[src/rtl/rr_arb_pkg.sv]
// Shared constants and state type for the round-robin select arbiter.
package rr_arb_pkg;

  localparam int unsigned NREQ         = 4;
  localparam int unsigned IDX_W        = 2;
  localparam int unsigned MAX_HOLD_DEF = 8;
  localparam int unsigned HOLD_W_DEF   = 3;

  typedef enum logic {
    IDLE  = 1'b0,
    GRANT = 1'b1
  } state_t;

endpackage

[src/rtl/rr_pick4.sv]
// Rotating-priority scan: first set request bit starting at ptr, wrapping mod 4.
module rr_pick4
  import rr_arb_pkg::*;
(
  input  logic [NREQ-1:0]  req,
  input  logic [IDX_W-1:0] ptr,
  output logic [IDX_W-1:0] pick,
  output logic             any
);

  // Scan from the farthest offset down so the nearest set bit is written last.
  always_comb begin
    logic [IDX_W-1:0] idx;
    idx  = '0;
    pick = '0;
    any  = |req;
    for (int i = NREQ - 1; i >= 0; i--) begin
      idx = ptr + IDX_W'(i);
      if (req[idx]) pick = idx;
    end
  end

endmodule

[src/rtl/rr_select_arbiter.sv]
// Four-requester round-robin arbiter with registered grant index, hold limit
// and break-before-make gap between consecutive grants.
module rr_select_arbiter
  import rr_arb_pkg::*;
#(
  parameter int unsigned MAX_HOLD = MAX_HOLD_DEF,
  parameter int unsigned HOLD_W   = HOLD_W_DEF
) (
  input  logic             clk,
  input  logic             rst,
  input  logic [NREQ-1:0]  req,
  input  logic             done,
  output logic [IDX_W-1:0] gnt_idx,
  output logic             gnt_valid,
  output logic             timeout
);

  localparam logic [HOLD_W-1:0] HOLD_LAST = HOLD_W'(MAX_HOLD - 1);

  state_t            state, state_nxt;
  logic [IDX_W-1:0]  ptr, ptr_nxt;
  logic [HOLD_W-1:0] hold_cnt, hold_nxt;
  logic [IDX_W-1:0]  idx_nxt;
  logic              valid_nxt, timeout_nxt;
  logic [IDX_W-1:0]  pick;
  logic              any;
  logic              rel_norm, rel_lim;

  rr_pick4 u_pick (
    .req  (req),
    .ptr  (ptr),
    .pick (pick),
    .any  (any)
  );

  always_ff @(posedge clk) begin
    if (rst) begin
      state     <= IDLE;
      ptr       <= '0;
      hold_cnt  <= '0;
      gnt_idx   <= '0;
      gnt_valid <= 1'b0;
      timeout   <= 1'b0;
    end else begin
      state     <= state_nxt;
      ptr       <= ptr_nxt;
      hold_cnt  <= hold_nxt;
      gnt_idx   <= idx_nxt;
      gnt_valid <= valid_nxt;
      timeout   <= timeout_nxt;
    end
  end

  // Next-state and registered-output values; timeout only when the limit alone releases.
  always_comb begin
    state_nxt   = state;
    ptr_nxt     = ptr;
    hold_nxt    = hold_cnt;
    idx_nxt     = gnt_idx;
    valid_nxt   = gnt_valid;
    timeout_nxt = 1'b0;
    rel_norm    = done | ~req[gnt_idx];
    rel_lim     = (hold_cnt == HOLD_LAST);

    case (state)
      IDLE: begin
        valid_nxt = 1'b0;
        if (any) begin
          idx_nxt   = pick;
          valid_nxt = 1'b1;
          hold_nxt  = '0;
          state_nxt = GRANT;
        end
      end
      GRANT: begin
        if (rel_norm || rel_lim) begin
          valid_nxt   = 1'b0;
          ptr_nxt     = gnt_idx + IDX_W'(1);
          state_nxt   = IDLE;
          timeout_nxt = rel_lim & ~rel_norm;
        end else begin
          hold_nxt = hold_cnt + HOLD_W'(1);
        end
      end
    endcase
  end

endmodule
[config.mk]
export PLATFORM = asap7
export DESIGN_NAME = rr_select_arbiter
export DESIGN_NICKNAME = d
export VERILOG_FILES = /design/src/rtl/rr_arb_pkg.sv /design/src/rtl/rr_pick4.sv /design/src/rtl/rr_select_arbiter.sv
export SDC_FILE = /design/constraint.sdc
export NUM_CORES = 1
export LEC_CHECK = 0
export BUFFER_PORTS_ARGS = -buffer_cell BUFx2_ASAP7_75t_R
export CAP_MARGIN = 20
export CORE_UTILIZATION = 30
export CORNER = BC
export DETAILED_ROUTE_END_ITERATION = 6
export PLACE_DENSITY_LB_ADDON = 0.08
export REMOVE_ABC_BUFFERS = 1
export SLEW_MARGIN = 10
export SYNTH_ARGS = -nofsm -noshare
export SYNTH_HDL_FRONTEND = slang
export SYNTH_SLANG_ARGS = --single-unit
[constraint.sdc]
# times in ps, capacitances in fF
create_clock -name clk -period 230 [get_ports clk]
set_clock_uncertainty 5 [all_clocks]
set_input_delay 46 -clock clk [delete_from_list [all_inputs] [get_ports clk]]
set_output_delay 46 -clock clk [all_outputs]
set_load 2 [all_outputs]
[asap7_excerpts/config.mk]
# Excerpt of asap7/config.mk
# A value set with ?= is a default, which the design's own settings replace.
export DONT_USE_CELLS          = *x1p*_ASAP7* *xp*_ASAP7*
export DONT_USE_CELLS          += SDF* ICG*
export IO_PLACER_H             ?= M4
export IO_PLACER_V             ?= M5
export PLACE_DENSITY ?= 0.60
export MIN_ROUTING_LAYER       ?= M2
export MIN_CLK_ROUTING_LAYER   ?= M4
export MAX_ROUTING_LAYER       ?= M7
[asap7_excerpts/tech.lef]
# Excerpt of asap7/lef/asap7_tech_1x_201209.lef
LAYER M1
  TYPE ROUTING ;
  DIRECTION VERTICAL ;
  PITCH 0.036 ;
  WIDTH 0.018 ;
END M1
LAYER M2
  TYPE ROUTING ;
  DIRECTION HORIZONTAL ;
  WIDTH 0.018 ;
  PITCH 0.045 0.036 ;
END M2
LAYER M3
  TYPE ROUTING ;
  DIRECTION VERTICAL ;
  PITCH 0.036 ;
  WIDTH 0.018 ;
END M3
LAYER M4
  TYPE ROUTING ;
  DIRECTION HORIZONTAL ;
  PITCH 0.048 ;
  WIDTH 0.024 ;
END M4
LAYER M5
  TYPE ROUTING ;
  DIRECTION VERTICAL ;
  PITCH 0.048 ;
  WIDTH 0.024 ;
END M5
LAYER M6
  TYPE ROUTING ;
  DIRECTION HORIZONTAL ;
  PITCH 0.064 ;
  WIDTH 0.032 ;
END M6
LAYER M7
  TYPE ROUTING ;
  DIRECTION VERTICAL ;
  PITCH 0.064 ;
  WIDTH 0.032 ;
  TYPE ROUTING ;
  DIRECTION VERTICAL ;
END M7
# Excerpt of asap7/lef/asap7sc7p5t_28_R_1x_220121a.lef
SITE asap7sc7p5t
  CLASS CORE ;
  SIZE 0.054 BY 0.270 ;
END asap7sc7p5t
[asap7_excerpts/setRC.tcl]
# Excerpt of asap7/setRC.tcl
# Resistance in kohm and capacitance in fF, per um of wire. Final timing uses extracted values instead.
set_layer_rc -layer M2 -resistance 4.62311E-02 -capacitance 1.84542E-01
set_layer_rc -layer M3 -resistance 3.63251E-02 -capacitance 1.53955E-01
set_layer_rc -layer M4 -resistance 2.03083E-02 -capacitance 1.89434E-01
set_layer_rc -layer M5 -resistance 1.93005E-02 -capacitance 1.71593E-01
set_layer_rc -layer M6 -resistance 1.18619E-02 -capacitance 1.76146E-01
set_layer_rc -layer M7 -resistance 1.25311E-02 -capacitance 1.47030E-01
set_wire_rc -signal -resistance 3.23151E-02 -capacitance 1.73323E-01
set_wire_rc -clock -resistance 5.13971E-02 -capacitance 1.44549E-01
[asap7_excerpts/cells.lib]
/* Excerpt of the cell library that the flow read, with its values unchanged. Cells: for some kinds
   of gate, the type with the most total area after synthesis. Some cells of the worst setup path
   after synthesis are included. Delay tables are given for some arcs of that path, cut to the rows
   and columns near its slews and loads. Where several tables fit an arc's edges, the slowest sets
   its delay; tables that set no delay on this path are left out. The other tables are samples, cut
   to their first index points. All files have the units and conditions of the first. Other cells,
   attributes and tables are omitted. */
/* asap7/lib/NLDM/asap7sc7p5t_AO_RVT_FF_nldm_211120.lib.gz */
library (asap7sc7p5t_AO_RVT_FF_nldm_211120) {
  delay_model : table_lookup;
  capacitive_load_unit (1,ff);
  leakage_power_unit : "1pW";
  time_unit : "1ps";
  voltage_unit : "1V";
  nom_temperature : 0;
  nom_voltage : 0.77;
  operating_conditions (PVT_0P77V_0C) {
    process : 1;
    temperature : 0;
    voltage : 0.77;
  }
  lu_table_template (delay_template_7x7_x1) {
    variable_1 : input_net_transition;
    variable_2 : total_output_net_capacitance;
  }
  cell (AO32x1_ASAP7_75t_R) {
    area : 0.11664;
    pin (Y) {
      direction : output;
      function : "(A1 * A2 * A3) + (B1 * B2)";
      timing () {
        related_pin : "A2";
        timing_sense : positive_unate;
        timing_type : combinational;
        when : "(A1 * A3 * B1 * !B2)";
        cell_fall (delay_template_7x7_x1) {
          index_1 ("10, 20, 40");
          index_2 ("0.72, 1.44");
          values ( \
            "21.3967, 23.839", \
            "23.6934, 26.1286", \
            "27.67, 30.1385" \
          );
        }
      }
    }
    pin (A1) {
      direction : input;
      capacitance : 0.555933;
      rise_capacitance : 0.551033;
      fall_capacitance : 0.555933;
    }
    pin (A2) {
      direction : input;
      capacitance : 0.469737;
      rise_capacitance : 0.469737;
      fall_capacitance : 0.466388;
    }
    pin (A3) {
      direction : input;
      capacitance : 0.517448;
      rise_capacitance : 0.517448;
      fall_capacitance : 0.513832;
    }
    pin (B1) {
      direction : input;
      capacitance : 0.485909;
      rise_capacitance : 0.485159;
      fall_capacitance : 0.485909;
    }
    pin (B2) {
      direction : input;
      capacitance : 0.443089;
      rise_capacitance : 0.443089;
      fall_capacitance : 0.437955;
    }
  }
}
/* asap7/lib/NLDM/asap7sc7p5t_INVBUF_RVT_FF_nldm_220122.lib.gz */
library (asap7sc7p5t_INVBUF_RVT_FF_nldm_211120) {
  lu_table_template (delay_template_7x7_x1) {
    variable_1 : input_net_transition;
    variable_2 : total_output_net_capacitance;
  }
  cell (BUFx6f_ASAP7_75t_R) {
    area : 0.1458;
    pin (Y) {
      direction : output;
      function : "A";
      timing () {
        related_pin : "A";
        timing_sense : positive_unate;
        timing_type : combinational;
        cell_fall (delay_template_7x7_x1) {
          index_1 ("10, 20, 40");
          index_2 ("2.88, 5.76");
          values ( \
            "13.3651, 14.9841", \
            "16.4406, 18.0847", \
            "20.8547, 22.59" \
          );
        }
      }
    }
    pin (A) {
      direction : input;
      capacitance : 1.33316;
      rise_capacitance : 1.33316;
      fall_capacitance : 1.32962;
    }
  }
  cell (INVx1_ASAP7_75t_R) {
    area : 0.04374;
    leakage_power () {
      value : 32.6162;
    }
    pin (Y) {
      direction : output;
      function : "!A";
    }
    pin (A) {
      direction : input;
      capacitance : 0.683716;
      rise_capacitance : 0.683678;
      fall_capacitance : 0.683716;
    }
  }
}
/* asap7/lib/NLDM/asap7sc7p5t_OA_RVT_FF_nldm_211120.lib.gz */
library (asap7sc7p5t_OA_RVT_FF_nldm_211120) {
  cell (OA211x2_ASAP7_75t_R) {
    area : 0.11664;
    leakage_power () {
      value : 109.87;
    }
    pin (Y) {
      direction : output;
      function : "(A1 * B * C) + (A2 * B * C)";
    }
    pin (A1) {
      direction : input;
      capacitance : 0.541166;
      rise_capacitance : 0.536639;
      fall_capacitance : 0.541166;
    }
    pin (A2) {
      direction : input;
      capacitance : 0.570419;
      rise_capacitance : 0.570067;
      fall_capacitance : 0.570419;
    }
    pin (B) {
      direction : input;
      capacitance : 0.437017;
      rise_capacitance : 0.437017;
      fall_capacitance : 0.430291;
    }
    pin (C) {
      direction : input;
      capacitance : 0.447261;
      rise_capacitance : 0.447261;
      fall_capacitance : 0.439142;
    }
  }
}
/* asap7/lib/NLDM/asap7sc7p5t_SIMPLE_RVT_FF_nldm_211120.lib.gz */
library (asap7sc7p5t_SIMPLE_RVT_FF_nldm_250407) {
  lu_table_template (delay_template_7x7) {
    variable_1 : input_net_transition;
    variable_2 : total_output_net_capacitance;
  }
  cell (AND2x2_ASAP7_75t_R) {
    area : 0.08748;
    cell_leakage_power : 91.3895;
    leakage_power () {
      value : 91.3895;
    }
    pin (Y) {
      direction : output;
      function : "(A * B)";
    }
    pin (A) {
      direction : input;
      capacitance : 0.565527;
      rise_capacitance : 0.565527;
      fall_capacitance : 0.554236;
    }
    pin (B) {
      direction : input;
      capacitance : 0.577011;
      rise_capacitance : 0.576139;
      fall_capacitance : 0.577011;
    }
  }
  cell (NAND2x1_ASAP7_75t_R) {
    area : 0.08748;
    pin (Y) {
      direction : output;
      function : "(!A) + (!B)";
      timing () {
        related_pin : "A";
        timing_sense : negative_unate;
        timing_type : combinational;
        cell_rise (delay_template_7x7) {
          index_1 ("5, 10");
          index_2 ("0.72, 1.44, 2.88, 5.76");
          values ( \
            "7.75494, 9.7572, 13.6493, 21.2951", \
            "9.39398, 11.4082, 15.3268, 23.0008" \
          );
        }
      }
    }
    pin (A) {
      direction : input;
      capacitance : 1.07898;
      rise_capacitance : 1.07898;
      fall_capacitance : 1.04531;
    }
    pin (B) {
      direction : input;
      capacitance : 1.08055;
      rise_capacitance : 1.07894;
      fall_capacitance : 1.08055;
    }
  }
}
/* asap7/lib/NLDM/asap7sc7p5t_SEQ_RVT_FF_nldm_220123.lib */
library (asap7sc7p5t_SEQ_RVT_FF_nldm_220123) {
  lu_table_template (delay_template_7x7) {
    variable_1 : input_net_transition;
    variable_2 : total_output_net_capacitance;
  }
  power_lut_template (passive_power_template_7x1) {
    variable_1 : input_transition_time;
  }
  cell (DFFHQNx1_ASAP7_75t_R) {
    area : 0.2916;
    leakage_power () {
      value : 150.698;
    }
    pin (QN) {
      direction : output;
      function : "IQN";
      timing () {
        related_pin : "CLK";
        timing_sense : non_unate;
        timing_type : rising_edge;
        cell_fall (delay_template_7x7) {
          index_1 ("5, 10, 20");
          index_2 ("2.88, 5.76");
          values ( \
            "41.5655, 50.4255", \
            "43.095, 51.954", \
            "45.8049, 54.6668" \
          );
        }
      }
    }
    pin (CLK) {
      direction : input;
      capacitance : 0.52201;
      rise_capacitance : 0.517449;
      fall_capacitance : 0.52201;
      internal_power () {
        when : "(!D * !QN)";
        fall_power (passive_power_template_7x1) {
          index_1 ("5, 10");
          values ( \
            "0.729938, 0.724046" \
          );
        }
      }
    }
    pin (D) {
      direction : input;
      capacitance : 0.62135;
      rise_capacitance : 0.62135;
      fall_capacitance : 0.619256;
    }
    ff (IQN,IQNN) {
      clocked_on : "CLK";
      next_state : "!D";
    }
  }
}
## Cells and area after synthesis, for the excerpt's cell types

Instances and area:

| cell type | number | area of all instances (µm²) |
|---|---|---|
| DFFHQNx1 | 10 | 2.916 |
| INVx1 | 14 | 0.612 |
| OA211x2 | 5 | 0.583 |
| AND2x2 | 6 | 0.525 |
| NAND2x1 | 4 | 0.350 |
| BUFx6f | 1 | 0.146 |
| AO32x1 | 1 | 0.117 |
| other types (17) | 39 | 4.068 |
| all cells | 80 | 9.317 |

## Worst setup path after synthesis, arc by arc

No wires, ideal clock.

| launch | value |
|---|---|
| path kind | reg-to-reg |
| clock arrival at the launching flip-flop | 0.0 ps |

Arcs:

| cell type | pins | edges | input slew (ps) | load (fF) | cell delay (ps) |
|---|---|---|---|---|---|
| DFFHQNx1 | CLK->QN | rise->fall | 0.0 | 3.90 | 43.2 |
| AND2x4 | A->Y | fall->fall | 29.5 | 0.64 | 19.9 |
| AO21x2 | B->Y | fall->fall | 5.1 | 2.65 | 20.3 |
| AO32x1 | A2->Y | fall->fall | 11.2 | 1.33 | 23.7 |
| BUFx6f | A->Y | fall->fall | 11.6 | 5.17 | 15.2 |
| NAND2x1 | A->Y | fall->rise | 7.9 | 1.71 | 11.4 |
| AO21x2 | A1->Y | rise->rise | 15.5 | 0.62 | 15.4 |

| at the end point | value |
|---|---|
| arrival | 149.2 ps |
| required time | 210.0 ps |
| slack | 60.8 ps |

==> implementation parameters <==
Parameter                              Value

Routing
  DR WL/cell    around 1.3 um
  Drt first pass iters    2
  DRC violation count after routing    0
  M4 Wirelength    between 10 and 15 um
  Post-Route WL    roughly 170 um
  Number of vias per cell    approximately 5.5
  Final antenna-violating net count    0
  Number of DRC markers after the initial detailed-route iteration    7
  Length of routed wiring on M2    ~74 um
  Sum of M3 wire segment lengths after detailed routing    about 73 um
  Vias    726

Worst hold path
  Launch instance of the worst min-delay path    rst
  Class of the worst hold path    input pin to flop
  Hold Path Depth    2
  Hold Crit Endpoint    state

Synthesis
  Cell variety after synth    24
  Share of Yosys cell area claimed by the top area cell type    a little under a third
  Average footprint of a synthesized cell    ~0.12 um2
  Main area contributors after synthesis    DFFHQNx1 31%, INVx1 6.6%, OA211x2 6.3%
  #FFs+latches synth    10
  Yosys warnings    1
  Count of mapped cells out of synthesis    80
  Register area share after synthesis    between 30% and 40%
  Area of the mapped netlist    just over 9 um2
  Most area-hungry cell type in the Yosys netlist    DFFHQNx1

GRT
  Total congestion overflow after global routing    0
  Combined global-route utilization of all metal layers    3.89%
  Global-route wire length before repair    ~290 um
  Via count of the first global-routing pass    706
  Pin count of the biggest net entering global routing    8

STA
  Achievable clock frequency    roughly 5700 MHz
  Final Hold Vio Count    0
  Worst rel slew slack    between 80 and 90%
  Unrepaired setup endpoints after global routing    false
  Max-slew violation count    0
  Final critical-path share of the clock period    about three quarters
  Minimum setup slack in the final design    54.2 ps
  Slew @ Worst Pin    roughly 43 ps
  Period minus WS final    around 180 ps
  Final total negative setup slack    0 ps
  Final number of setup-violating endpoints    0

Pwr
  Clk network pwr share    between 20% and 30%
  Leakage    around 0.0064 uW
  Net switching power figure    around 54 uW
  Proportion of power drawn by combinational gates    25.8%
  Sequential group share of total power    between 40 and 50%
  Net Sw Frac    between 30% and 40%
  Worst IR Drop VDD    between 4000 and 5000 uV
  Power density cells    15500 nW/um2
  Cell-internal power    ~120 uW
  Total power of the final layout    about 180 uW

Die
  Top-Level Pins    11
  Starting density of the core    a little under a third
  Core Area    29.7 um2
  Height of the die    between 7 and 8 um
  Die Wd    7.57 um
  Die ar.    between 50 and 60 um2
  Number of rows created at floorplan    20

Setup path
  Worst Setup End Kind    flop
  Arrival @ worst endpoint    a little under 200 ps
  Critical Path Start Type    flop
  Reg-to-reg critical path endpoint    hold_cnt[0]
  Maximum fanout encountered on the critical timing path    7
  Worst reg-to-reg setup slack    approximately 54 ps
  Worst setup path class    flop to flop
  Critical path required time    249 ps
  Worst flop-to-flop path startpoint    gnt_idx[1]
  Number of cells traversed by the worst register-to-register path    5

Clocking
  Sinks on Clock Net    10
  Bufs on Longest Clock Path    2
  TritonCTS clock tree    built
  Worst-skew pair later-pin latency    30 ps
  H-tree depth    1
  Number of gates resized after CTS    0
  Clock buffer count from CTS    3
  Clock edge transition at the registers on the reported setup and hold paths    between 15 and 20 ps
  Number of hold-repair buffers added at the cts stage    0
  Clock root buffer    BUFx2
  Post-CTS setup buffers    0

Flow run
  Max cap viols    0

Place
  Half-perimeter wire length of the detailed placement result    roughly 140 um
  Placement-stage cell area    ~11 um2
  Final weighted congestion in routability-driven placement    0.460
  Worst-case setup slack after placement    ~35 ps
  # port buffers    10

Final layout
  Post-synthesis to final-layout area growth    22.4%
  Fraction of final layout cells sized beyond drive strength 1    between 30 and 40%
  Total area of multi-input combinational cells    about 5.6 um2
  Seq. cell area    2.92 um2
  Count of nets after finishing    about 100
  Layout Utilization    38.3%
  Cell area after layout    11.4 um2
  Number of fill cells    around 160
  Count of antenna diodes in the layout    0

Status
  Status    completed
per-layer routing:
layer  up-vias  share of wire, %  track usage (%)
M2         379                44             9.18
M5           0               3.6             1.60
M6           0                 0                0
M3          35                43             6.89
M1         302                 -                -
M4          10               8.3             1.50
M7           -                 0                0
flip-flops by register name, summed over array words and instances (netlist names):
| signal | cells |
|---|---|
| gnt_idx | 2 |
| gnt_valid | 1 |
| hold_cnt | 3 |
| ptr | 2 |
| state | 1 |
| timeout | 1 |
worst max-delay path: stages, from the launching register on:
cell and delay (ps):
DFFHQNx1 49, AND2x2 22, AO21x1 19, AO32x1 38, NAND2x1 20, AO21x2 17
power by group through the flow:
stage	logic, uW	clock network, uW	registers (uW)
3_5_place_dp	45.8	0	80.8
6_report	45.7	53.1	78.5
5_1_grt	48.1	56.4	78.8
2_1_floorplan	36.0	0	80.0
4_1_cts	46.1	53.5	78.6
3_3_place_gp	46.3	0	80.9
per-stage QoR:
step	instances	hold WS, ps
6_report	133	21.2
5_1_grt	133	21.2
4_1_cts	133	20.8
3_5_place_dp	129	39.2
3_3_place_gp	129	39.5
2_1_floorplan	79	35.7
layout make-up:
| type | instances | share of cell area [%] |
|---|---|---|
| tap | 40 | 10.2 |
| clock buffer | 4 | 2.94 |
| multi-input combinational | 54 | 49.0 |
| inverter | 15 | 5.88 |
| sequential | 10 | 25.6 |
| timing repair buffer | 10 | 6.39 |
how the worst max path moves through the flow:
stage               start     endpoint  cells past startpoint
3_5_place_dp       req[1]  hold_cnt[0]                      6
6_report       gnt_idx[1]  hold_cnt[0]                      5
4_1_cts        gnt_idx[1]  hold_cnt[0]                      5
3_3_place_gp       req[1]  hold_cnt[0]                      6
2_1_floorplan  gnt_idx[1]  hold_cnt[0]                      5
5_1_grt        gnt_idx[1]  hold_cnt[0]                      5
placed cells by master, fill, tap and decap left out:
master    synthesis  final
OAI21x1           1      1
AND4x1            1      1
AO21x1            6      6
AO21x2            2      2
INVx1            14     14
OR3x1             3      3
BUFx2             0     13
XNOR2x2           1      1
DFFHQNx1         10     10
AOI22x1           1      1
AND2x4            1      1
NOR2x1            4      4
AOI21x1           1      1
AND3x2            1      1
AND2x2            6      6
AND3x1            6      6
BUFx4f            0      1
AND4x2            1      1
AOI211x1          3      3
OR4x1             2      2
OA21x2            4      4
NAND2x1           4      4
INVx2             1      1
OA211x2           5      5
AO32x1            1      1
kinds of logic after synthesis:
kind of cell / share of synthesized area [%]
AO/OA/AOI/OAI: 29.4
XOR/XNOR: 1.72
buffers and inverters: 8.76
flip-flops: 31.3
AND/OR/NAND/NOR: 28.8
synth_stat cells:
cell type / instances
AND4x2: 1
AND2x4: 1
DFFHQNx1: 10
AOI211x1: 3
BUFx6f: 1
NOR2x1: 4
AND3x1: 6
AOI21x1: 1
AND3x2: 1
OA211x2: 5
INVx1: 14
XNOR2x2: 1
INVx2: 1
OR4x1: 2
AO21x1: 6
AND2x2: 6
NAND2x1: 4
AOI22x1: 1
AO21x2: 2
AO32x1: 1
OAI21x1: 1
AND4x1: 1
OR3x1: 3
OA21x2: 4
(Power assumes the default switching activity.)
